===== src/rtl/baggage_drop_ctrl_pkg.sv =====
// Shared definitions for the baggage-drop sequencer: state encoding, fixed-point
// widths and the truncating average helper.
package baggage_pkg;

  localparam int FIX_W = 16;
  localparam int ACC_W = 20;
  // One bit wider than log2(16) so the count can reach SAMPLES itself.
  localparam int CNT_W = ACC_W - FIX_W + 1;

  localparam logic [2:0] ST_IDLE   = 3'd0;
  localparam logic [2:0] ST_SAMPLE = 3'd1;
  localparam logic [2:0] ST_COOL   = 3'd2;
  localparam logic [2:0] ST_DECIDE = 3'd3;
  localparam logic [2:0] ST_GATE   = 3'd4;
  localparam logic [2:0] ST_DONE   = 3'd5;

  typedef enum logic [2:0] {
    S_IDLE   = ST_IDLE,
    S_SAMPLE = ST_SAMPLE,
    S_COOL   = ST_COOL,
    S_DECIDE = ST_DECIDE,
    S_GATE   = ST_GATE,
    S_DONE   = ST_DONE
  } state_e;

  function automatic logic [FIX_W-1:0] avg_trunc(input logic [ACC_W-1:0] acc,
                                                 input int unsigned shift);
    logic [ACC_W-1:0] q;
    q = acc >> shift;
    return q[FIX_W-1:0];
  endfunction

endpackage


===== src/rtl/baggage_drop_ctrl_timer.sv =====
// Loadable down-counter shared by the cooldown and gate windows; expired is high
// while the count sits at zero.
module bd_timer #(
  parameter int W = 10
) (
  input  logic         clk,
  input  logic         rst_n,
  input  logic         load,
  input  logic [W-1:0] value,
  output logic         expired
);

  logic [W-1:0] cnt_q;
  logic [W-1:0] cnt_d;

  always_comb begin
    cnt_d = cnt_q;
    if (load) begin
      cnt_d = value;
    end else if (cnt_q != '0) begin
      cnt_d = cnt_q - 1'b1;
    end
  end

  always_ff @(posedge clk or negedge rst_n) begin
    if (!rst_n) begin
      cnt_q <= '0;
    end else begin
      cnt_q <= cnt_d;
    end
  end

  assign expired = (cnt_q == '0);

endmodule


===== src/rtl/baggage_drop_ctrl.sv =====
// Sequences one bag: average SAMPLES sensor readings, cool down, let the decision
// block judge t_act, pulse the gate if it says drop, then acknowledge the request.
module baggage_drop_ctrl
  import baggage_pkg::*;
#(
  parameter int unsigned SAMPLES     = 4,
  parameter int unsigned COOL_CYCLES = 1000,
  parameter int unsigned GATE_CYCLES = 500
) (
  input  logic             clk,
  input  logic             rst_n,
  input  logic             bag_req,
  output logic             bag_ack,
  input  logic             sens_valid,
  input  logic [FIX_W-1:0] sens_data,
  output logic [FIX_W-1:0] t_act,
  output logic             drop_en,
  input  logic             drop_activated,
  output logic             gate_open,
  output logic             busy
);

  localparam int unsigned SHIFT = $clog2(SAMPLES);
  localparam int unsigned MAX_CYC = (COOL_CYCLES > GATE_CYCLES) ? COOL_CYCLES : GATE_CYCLES;
  localparam int TMR_W = (MAX_CYC > 1) ? $clog2(MAX_CYC) : 1;
  localparam logic [TMR_W-1:0] COOL_LD  = TMR_W'(COOL_CYCLES - 1);
  localparam logic [TMR_W-1:0] GATE_LD  = TMR_W'(GATE_CYCLES - 1);
  localparam logic [CNT_W-1:0] LAST_SMP = CNT_W'(SAMPLES - 1);

  state_e           state_q, state_d;
  logic [ACC_W-1:0] acc_q, acc_d;
  logic [CNT_W-1:0] cnt_q, cnt_d;
  logic [FIX_W-1:0] t_act_q, t_act_d;
  logic             armed_q, armed_d;
  logic             settle_q, settle_d;
  logic             drop_en_q, drop_en_d;
  logic             gate_q, gate_d;
  logic             ack_q, ack_d;

  logic             tmr_load;
  logic [TMR_W-1:0] tmr_val;
  logic             tmr_exp;
  logic [ACC_W-1:0] sum;

  bd_timer #(.W(TMR_W)) u_timer (
    .clk     (clk),
    .rst_n   (rst_n),
    .load    (tmr_load),
    .value   (tmr_val),
    .expired (tmr_exp)
  );

  always_comb begin
    state_d   = state_q;
    acc_d     = acc_q;
    cnt_d     = cnt_q;
    t_act_d   = t_act_q;
    armed_d   = armed_q;
    settle_d  = settle_q;
    drop_en_d = drop_en_q;
    gate_d    = gate_q;
    ack_d     = 1'b0;
    tmr_load  = 1'b0;
    tmr_val   = COOL_LD;
    sum       = acc_q + {{(ACC_W-FIX_W){1'b0}}, sens_data};

    case (state_q)
      S_IDLE: begin
        // A level left high since the last ack must fall before it can start a new bag.
        if (!bag_req) begin
          armed_d = 1'b1;
        end else if (armed_q) begin
          armed_d = 1'b0;
          acc_d   = '0;
          cnt_d   = '0;
          state_d = S_SAMPLE;
        end
      end
      S_SAMPLE: begin
        if (sens_valid) begin
          acc_d = sum;
          cnt_d = cnt_q + 1'b1;
          if (cnt_q == LAST_SMP) begin
            t_act_d  = avg_trunc(sum, SHIFT);
            tmr_load = 1'b1;
            tmr_val  = COOL_LD;
            state_d  = S_COOL;
          end
        end
      end
      S_COOL: begin
        if (tmr_exp) begin
          drop_en_d = 1'b1;
          settle_d  = 1'b0;
          state_d   = S_DECIDE;
        end
      end
      S_DECIDE: begin
        // First cycle lets the comparator settle on the new enable; decide on the second.
        if (!settle_q) begin
          settle_d = 1'b1;
        end else if (drop_activated) begin
          gate_d   = 1'b1;
          tmr_load = 1'b1;
          tmr_val  = GATE_LD;
          state_d  = S_GATE;
        end else begin
          ack_d   = 1'b1;
          state_d = S_DONE;
        end
      end
      S_GATE: begin
        if (tmr_exp) begin
          gate_d  = 1'b0;
          ack_d   = 1'b1;
          state_d = S_DONE;
        end
      end
      S_DONE: begin
        drop_en_d = 1'b0;
        state_d   = S_IDLE;
      end
      default: begin
        drop_en_d = 1'b0;
        gate_d    = 1'b0;
        state_d   = S_IDLE;
      end
    endcase
  end

  always_ff @(posedge clk or negedge rst_n) begin
    if (!rst_n) begin
      state_q   <= S_IDLE;
      acc_q     <= '0;
      cnt_q     <= '0;
      t_act_q   <= '0;
      armed_q   <= 1'b0;
      settle_q  <= 1'b0;
      drop_en_q <= 1'b0;
      gate_q    <= 1'b0;
      ack_q     <= 1'b0;
    end else begin
      state_q   <= state_d;
      acc_q     <= acc_d;
      cnt_q     <= cnt_d;
      t_act_q   <= t_act_d;
      armed_q   <= armed_d;
      settle_q  <= settle_d;
      drop_en_q <= drop_en_d;
      gate_q    <= gate_d;
      ack_q     <= ack_d;
    end
  end

  assign t_act     = t_act_q;
  assign drop_en   = drop_en_q;
  assign gate_open = gate_q;
  assign bag_ack   = ack_q;
  assign busy      = (state_q != S_IDLE);

endmodule


===== config.mk =====
export PLATFORM = ihp-sg13g2
export DESIGN_NAME = baggage_drop_ctrl
export DESIGN_NICKNAME = d
export VERILOG_FILES = /design/src/rtl/baggage_drop_ctrl_pkg.sv /design/src/rtl/baggage_drop_ctrl_timer.sv /design/src/rtl/baggage_drop_ctrl.sv
export SDC_FILE = /design/constraint.sdc
export NUM_CORES = 1
export LEC_CHECK = 0
export ABC_AREA = 1
export BUFFER_PORTS_ARGS = -buffer_cell sg13g2_buf_4
export CAP_MARGIN = 20
export CORE_ASPECT_RATIO = 0.5
export CORE_MARGIN = 24
export CORE_UTILIZATION = 47
export CTS_CLUSTER_SIZE = 7
export DETAILED_ROUTE_END_ITERATION = 10
export PLACE_DENSITY_LB_ADDON = 0.25
export SYNTH_ARGS = -nofsm -noshare
export SYNTH_HDL_FRONTEND = slang
export SYNTH_HIERARCHICAL = 1
export SYNTH_SLANG_ARGS = --single-unit

===== constraint.sdc =====
create_clock -name clk -period 2.72 [get_ports clk]
set_input_delay 0.272 -clock clk [delete_from_list [all_inputs] [get_ports clk]]
set_output_delay 0.272 -clock clk [all_outputs]
set_load 0.02 [all_outputs]

==> results of run 1 <==
[kinds of logic after synthesis]
kind of cell,Yosys count
compound gates,66
xor+xnor,22
buf+inv,60
simple gates,188
flops,57
mux,3
other cells,2
[cells in the mapped netlist]
library cell | instances | area, µm²
a21oi_1 | 28 | 254
a22oi_1 | 1 | 10.8
and2_1 | 3 | 27.2
buf_1 | 6 | 43.5
buf_4 | 1 | 14.5
dfrbpq_1 | 57 | 2790
inv_1 | 53 | 288
mux2_1 | 3 | 54.4
nand2_1 | 84 | 610
nand2_2 | 17 | 185
nand2b_1 | 6 | 54.4
nand3_1 | 15 | 136
nand4_1 | 4 | 43.5
nor2_1 | 37 | 269
nor2_2 | 4 | 43.5
nor2b_1 | 5 | 45.4
nor3_1 | 8 | 72.6
nor3_2 | 1 | 16.3
nor4_1 | 1 | 10.9
o21ai_1 | 37 | 336
or2_1 | 2 | 18.1
or2_2 | 1 | 10.9
tiehi | 1 | 7.26
tielo | 1 | 7.26
xnor2_1 | 9 | 131
xor2_1 | 13 | 189
[routing by layer]
layer / share of wire, % / vias up / wire length (µm) / track usage [%]
Metal3: 44 / 24 / 4260 / 8.81
Metal1: - / 1449 / - / -
Metal5: 0 / - / 0 / 0
Metal2: 55 / 1113 / 5310 / 13.5
Metal4: 0.63 / 0 / 61 / 0
[power by group through the flow]
stage | clock network (mW) | logic (mW) | registers (mW)
after floorplan | 0 | 0.770 | 1.85
after global placement | 0 | 1.17 | 1.82
after detailed placement | 0 | 1.19 | 1.82
after CTS | 1.23 | 1.20 | 1.81
after global routing | 1.27 | 1.34 | 1.85
final | 1.21 | 1.19 | 1.81
[metrics by stage]
stage | setup WS, ns | util, % | std cells | total power, mW
final | 0.614 | 64.1 | 477 | 4.21
after global routing | 0.388 | 64.1 | 477 | 4.46
after CTS | 0.639 | 64.1 | 477 | 4.24
after detailed placement | 0.633 | 57.0 | 453 | 3.01
after global placement | 0.761 | 57.0 | 453 | 2.99
after floorplan | 0.743 | - | 403 | 2.62
[state kept, by name (all words and copies together), names as in the netlist]
signal / count
t_act: 16
drop_en: 1
acc_q: 18
bag_ack: 1
state_q: 3
settle_q: 1
u_timer/cnt_q: 10
armed_q: 1
cnt_q: 5
gate_open: 1
[worst reg2reg max path: stages, from the launching register on]
cell      delay (ns)
dfrbpq_1        0.21
nor2_2          0.09
nand4_1         0.19
nor3_2          0.12
nand4_1         0.11
buf_1           0.16
inv_1           0.08
inv_1           0.08
nand2_1         0.06
o21ai_1         0.07
nor3_1          0.14
nand2_1         0.17
nand2_1         0.15
buf_1           0.19
nor2_1          0.07
o21ai_1         0.04
o21ai_1         0.06
[how the worst max path moves through the flow]
stage	start	to	slack [ns]
after floorplan	u_timer/cnt_q[0]	u_timer/cnt_q[1]	0.74
after global placement	u_timer/cnt_q[0]	u_timer/cnt_q[9]	0.76
after detailed placement	u_timer/cnt_q[0]	u_timer/cnt_q[9]	0.63
after CTS	u_timer/cnt_q[0]	u_timer/cnt_q[9]	0.64
after global routing	u_timer/cnt_q[0]	u_timer/cnt_q[9]	0.39
final	u_timer/cnt_q[0]	u_timer/cnt_q[9]	0.61
[cell type report]
cell class	count	area (µm²)
Fill cell	548	4000
Sequential cell	57	2790
Multi-Input combinational cell	279	2520
Clock buffer	17	749
Timing Repair Buffer	57	704
Inverter	53	288
Tie cell	7	50.8
Clock inverter	7	38.1
==> metrics.md, run 1 <==
| Metric | Value |
|---|---|
| Compound-Gate Fraction of Synth Area | 10.6% |
| Nets | just under 500 |
| PwrDens | slightly below 600 nW/µm² |
| Total grt overflow | 0 |
| Clock Sinks | 57 |
| Hold Crit Class | input port to flop |
| Antenna diode count | 0 |
| Clk_skew | ~0.008 ns |
| CP top delay family | simple AND/OR/NAND/NOR gates |
| Average cell area after synthesis | 14.2 µm² |
| Post-route DRC violation count | 0 |
| Violated checks | max-fanout violations |
| Syn. warnings | 4 |
| Psw | 1.17 mW |
| H-tree depth | 4 |
| Setup violators final | 0 |
| Status | finished, violations left |
| Worst EP required | 2.89 ns |
| Drt total wl | 9.63 mm |
| Post-synthesis sequential area ratio | between 40% and 50% |
| Period utilisation layout | 77.4% |
| XOR/XNOR share of the synthesized area | 5.63% |
| Sequential share of power | 43.0% |
| Vert. Die Dim | about 130 µm |
| Yosys cell types | 26 |
| Largest family of logic cells by synthesized area | simple AND/OR/NAND/NOR gates |
| Commonest non-fill, non-tap cell in the layout | nand2_1 |
| Design area | between 7000 and 8000 µm² |
| Drt pass-1 iters | 4 |
| Critical path cell sequence | nor2_2, nand4_1, nor3_2, nand4_1, buf_1, inv_1, inv_1, nand2_1, o21ai_1, nor3_1, nand2_1, nand2_1, buf_1, nor2_1, o21ai_1, o21ai_1 |
| Core area | 11100 µm² |
| Skew-Pair Late Insertion Delay | 0.29 ns |
| Unrepaired setup endpoints after global routing | false |
| Mux share of post-synthesis cell area | 0.960% |
| Initial Util | 50.9% |
| Number of global-route vias before repair | roughly 2700 |
| DR iter-0 viols | 77 |
| Maxcap violations | 0 |
| Clock share of power | about 29% |
| CP bufs+invs | 4 |
| PortBufs | 40 |
| Maximum number of pins on one net before global-route repair | 17 |
| Via count | ~2600 |
| Clock root cell | buf_8 |
| Static Leak | 306 nW |
| FP Rows | 19 |
| Post_cts resized | 0 |
| Layout area overhead | 25.9% |
| Tap cells | 0 |
| Most frequent cells in the layout | 84 x nand2_1, 60 x inv_1, 57 x dfrbpq_1 |
| Wirelength per Cell | 20.2 µm |
| Switching fraction of total power | 27.7% |
| Die area | 25600 µm² |
| Critical path's largest stage delay | 0.21 ns |
| Startpoint types | flop |
| Pint | 3.05 mW |
| Routed Antenna Nets | 0 |
| Hold Path Origin | bag_req |
| Reg2Reg Depth | 16 |
| Tightest Pin Transition | 0.304 ns |
| Detailed Place HPWL | 7.36 mm |
| Layout cell share with drive strength beyond 1 | 16.8% |
| Pins Over Slew Limit | 0 |
| Cell Area, Synth | ~5700 µm² |
| Post-CTS Setup Inserts | 0 |
| Relative slew slack | between 80 and 90% |
| Combinational share of power | 28.2% |
| CTS tree | built |
| Vias/cell | 5.42 |
| Area post-placement | 6350 µm² |
| Syn Inst Count | 398 |
| Simple-Gate Fraction of Synth Area | between 20% and 30% |
| Tmin final | roughly 2.1 ns |
| Chip width | 203 µm |
| CTS Buf Count | 17 |
| CP arrival | ~2.3 ns |
| Slowest-stage cell, CP | dfrbpq_1 |
| Fin. Hold Viols | 0 |
| Pins over their fanout limit | 1 |
| Hold slack | 0.132 ns |
| FMAX | 475 MHz |
| Initial antenna violation count | 0 |
| Hold path depth | 2 |
| VDD IR max | 6960 µV |
| Worst path depth | 16 |
| R2r endpoint | u_timer/cnt_q[9] |
| Slack of the worst reg-to-reg path | 0.61 ns |
| Yosys reg bits | 57 |
| FF-to-FF Start | u_timer/cnt_q[0] |
| Clock buffer depth | 2 |
| Critical path class | flop to flop |
| Global-route wire length before repair | 15.9 mm |
| Hold_buf cts | 0 |
| Worst-path maximum fanout | 8 |
| Io pins | 41 |
| Gpl congestion | between 0.4 and 0.5 |
| Worst Hold End | armed_q |
| Crit. End Element | flop |
| Total track usage | around 5.4% |
| Clk pin slew, worst setup/hold paths | around 0.03 ns |
| Setup TNS | 0 ns |
Note: power is estimated with default switching activity, not from simulation.
==> run 2: changes to the inputs <==
- clock period: 2.72 -> 2 ns (I/O delays scaled with it)
==> run 2 against run 1 <==
The run still ends with max-fanout violations unresolved; critical path depth shrank 1; total power grew 37%; cell area grew 0.71%; via count up 2.1%; flip-flop and latch count is the same; final cell count grew 1.3%; wire length rose by 1.5%; global-route usage grew 0.11 points; sequential share of layout area shrank 0.28 points; first-iteration DRC count grew 57%; count of clock-buffer cells in the layout did not move; critical endpoint is now u_timer/cnt_q[0].
==> metrics.md, run 2 (synthesis results as in run 1) <==
| Metric | Value |
|---|---|
| Status | finished, violations left |
| Violated checks | max-fanout violations |
| Final cell count without fillers | 483 (+1.3%) |
| Critical path's largest stage delay | 0.21 ns (about the same) |
| Routed Antenna Nets | 0 (unchanged) |
| Maxcap violations | 0 (unchanged) |
| PwrDens | 800 nW/µm² (+36%) |
| Chip width | 203 µm (unchanged) |
| Vert. Die Dim | 126 µm (unchanged) |
| Clock buffer depth | 2 (unchanged) |
| Commonest non-fill, non-tap cell in the layout | nand2_1 |
| Detailed Place HPWL | 7.49 mm (+1.7%) |
| Sequential share of power | 42.8% (-0.2 points) |
| Nets | 499 (+1.2%) |
| Initial antenna violation count | 0 (unchanged) |
| Total grt overflow | 0 (unchanged) |
| Clock root cell | buf_8 |
| Tmin final | 1.80 ns (-0.310 ns) |
| CTS Buf Count | 17 (unchanged) |
| Pins Over Slew Limit | 0 (unchanged) |
| Slowest-stage cell, CP | dfrbpq_1 |
| FP Rows | 19 (unchanged) |
| Tap cells | 0 (unchanged) |
| Initial Util | 50.9% (unchanged) |
| Skew-Pair Late Insertion Delay | 0.29 ns (about the same) |
| Post-route DRC violation count | 0 (unchanged) |
| Pins over their fanout limit | 1 (unchanged) |
| Critical path cell sequence | nor2_2, nand4_1, nor3_2, nand4_1, inv_1, inv_1, nand2_1, o21ai_1, nor3_2, nand2_1, nand2_1, buf_1, nand2_1, o21ai_1, nor2b_1 |
| Startpoint types | flop |
| DR iter-0 viols | 121 (+57%) |
| Max reg flops | 18 (unchanged) |
| Via count | 2641 (+2.1%) |
| VDD IR max | 9460 µV (+36%) |
| Setup violators final | 0 (unchanged) |
| Number of global-route vias before repair | 2787 (+3.0%) |
| Tightest Pin Transition | 0.275 ns (-0.0292 ns) |
| Setup TNS | 0 ns (unchanged) |
| Placed cells | 458 (+1.1%) |
| Clk_skew | 0.00907 ns (+0.00108 ns) |
| Global-route wire length before repair | 16.4 mm (+3.6%) |
| Vias/cell | 5.47 (+0.86%) |
| Period utilisation layout | 89.8% (+12 points) |
| Largest register by flop count | acc_q |
| Most frequent cells in the layout | 84 x nand2_1, 60 x inv_1, 57 x dfrbpq_1 |
| CTS tree | built |
| Total track usage | 5.56% (+0.11 points) |
| Pint | 4.15 mW (+36%) |
| Drt total wl | 9.78 mm (+1.5%) |
| Maximum number of pins on one net before global-route repair | 17 (unchanged) |
| Fin. Hold Viols | 0 (unchanged) |
| Switching fraction of total power | 27.8% (+0.093 points) |
| Wirelength per Cell | 20.2 µm (+0.25%) |
| Relative slew slack | 89.0% (+1.2 points) |
| Hold Crit Class | input port to flop |
| Psw | 1.60 mW (+37%) |
| Static Leak | 304 nW (-0.79%) |
| Clk pin slew, worst setup/hold paths | 0.03 ns (about the same) |
| Critical path class | flop to flop |
| Worst EP required | 2.17 ns (-0.72 ns) |
| Layout area overhead | 26.8% |
| CP arrival | 1.97 ns (-0.31 ns) |
| Layout cell share with drive strength beyond 1 | 16.8% (about the same) |
| Io pins | 41 (unchanged) |
| Unrepaired setup endpoints after global routing | false |
| PortBufs | 40 (unchanged) |
| Antenna diode count | 0 (unchanged) |
| Hold_buf cts | 0 (unchanged) |
| FMAX | 557 MHz (+17%) |
| Die area | 25600 µm² (unchanged) |
| H-tree depth | 4 (unchanged) |
| Drt pass-1 iters | 4 (unchanged) |
| Combinational share of power | 28.6% (+0.4 points) |
| CP dominant cell by count | nand2_1 |
| Gpl congestion | 0.470 (-0.30%) |
| Clock Sinks | 57 (unchanged) |
| Crit. End Element | flop |
| Worst-path maximum fanout | 5 (-3) |
| Core area | 11100 µm² (unchanged) |
| Utilization after layout | 64.6% (+0.46 points) |
| Clock share of power | 28.6% (-0.2 points) |
run 2: final timing paths:
| check | start | end | slack, ns | depth (start not counted) |
|---|---|---|---|---|
| setup / recovery | u_timer/cnt_q[0] | u_timer/cnt_q[0] | 0.20 | 15 |
| hold / removal | bag_req | armed_q | 0.05 | 2 |
| setup reg to reg | u_timer/cnt_q[0] | u_timer/cnt_q[0] | 0.20 | 15 |
| hold reg to reg | acc_q[0] | acc_q[0] | 0.29 | 2 |
| max in group asynchronous | rst_n | t_act[11] | 1.35 | 3 |
| min in group asynchronous | rst_n | acc_q[4] | 0.11 | 1 |
run 2: timing repair:
action,CTS,global route
setup endpoints to repair,0,7
setup buffers,0,1
resized for setup,0,1
run 2: cell type report:
| type | count | area (µm²) |
|---|---|---|
| clock buffer | 17 | 749 |
| clock inverter | 7 | 38.1 |
| fill | 551 | 3940 |
| inverter | 53 | 288 |
| multi-input combinational | 279 | 2520 |
| sequential | 57 | 2790 |
| tie | 7 | 50.8 |
| timing repair buffer | 63 | 748 |
run 2: per-layer routing:
layer	track usage, %	up-vias	wire length, µm
Metal2	13.8	1140	5290
Metal1	-	1462	-
Metal3	8.98	39	4330
Metal4	0	0	159
Metal5	0	-	0
run 2: power groups by stage:
stage          logic, mW  registers, mW  clock network (mW)
2_1_floorplan       1.05           2.52                   0
3_3_place_gp        1.61           2.47                   0
3_5_place_dp        1.64           2.47                   0
4_1_cts             1.66           2.46                1.67
5_1_grt             1.86           2.51                1.72
6_report            1.64           2.46                1.65
run 2: per-stage QoR:
stage / hold WS [ns] / total power [mW] / setup slack [ns] / cell area, µm²
floorplan: 0.271 / 3.56 / 0.0234 / 5710
global placement: 0.281 / 4.08 / 0.203 / 6390
detailed placement: 0.286 / 4.11 / 0.170 / 6390
CTS: 0.0358 / 5.79 / 0.168 / 7180
global route: 0.0374 / 6.09 / 0.00364 / 7190
finish: 0.0520 / 5.75 / 0.204 / 7190
run 2: critical path: cells and delay by family (launching register included):
family / cells / cell delay [ns]
buffers and inverters: 3 / 0.30
AO/OA/AOI/OAI: 2 / 0.13
flip-flops: 1 / 0.21
AND/OR/NAND/NOR: 10 / 1.04
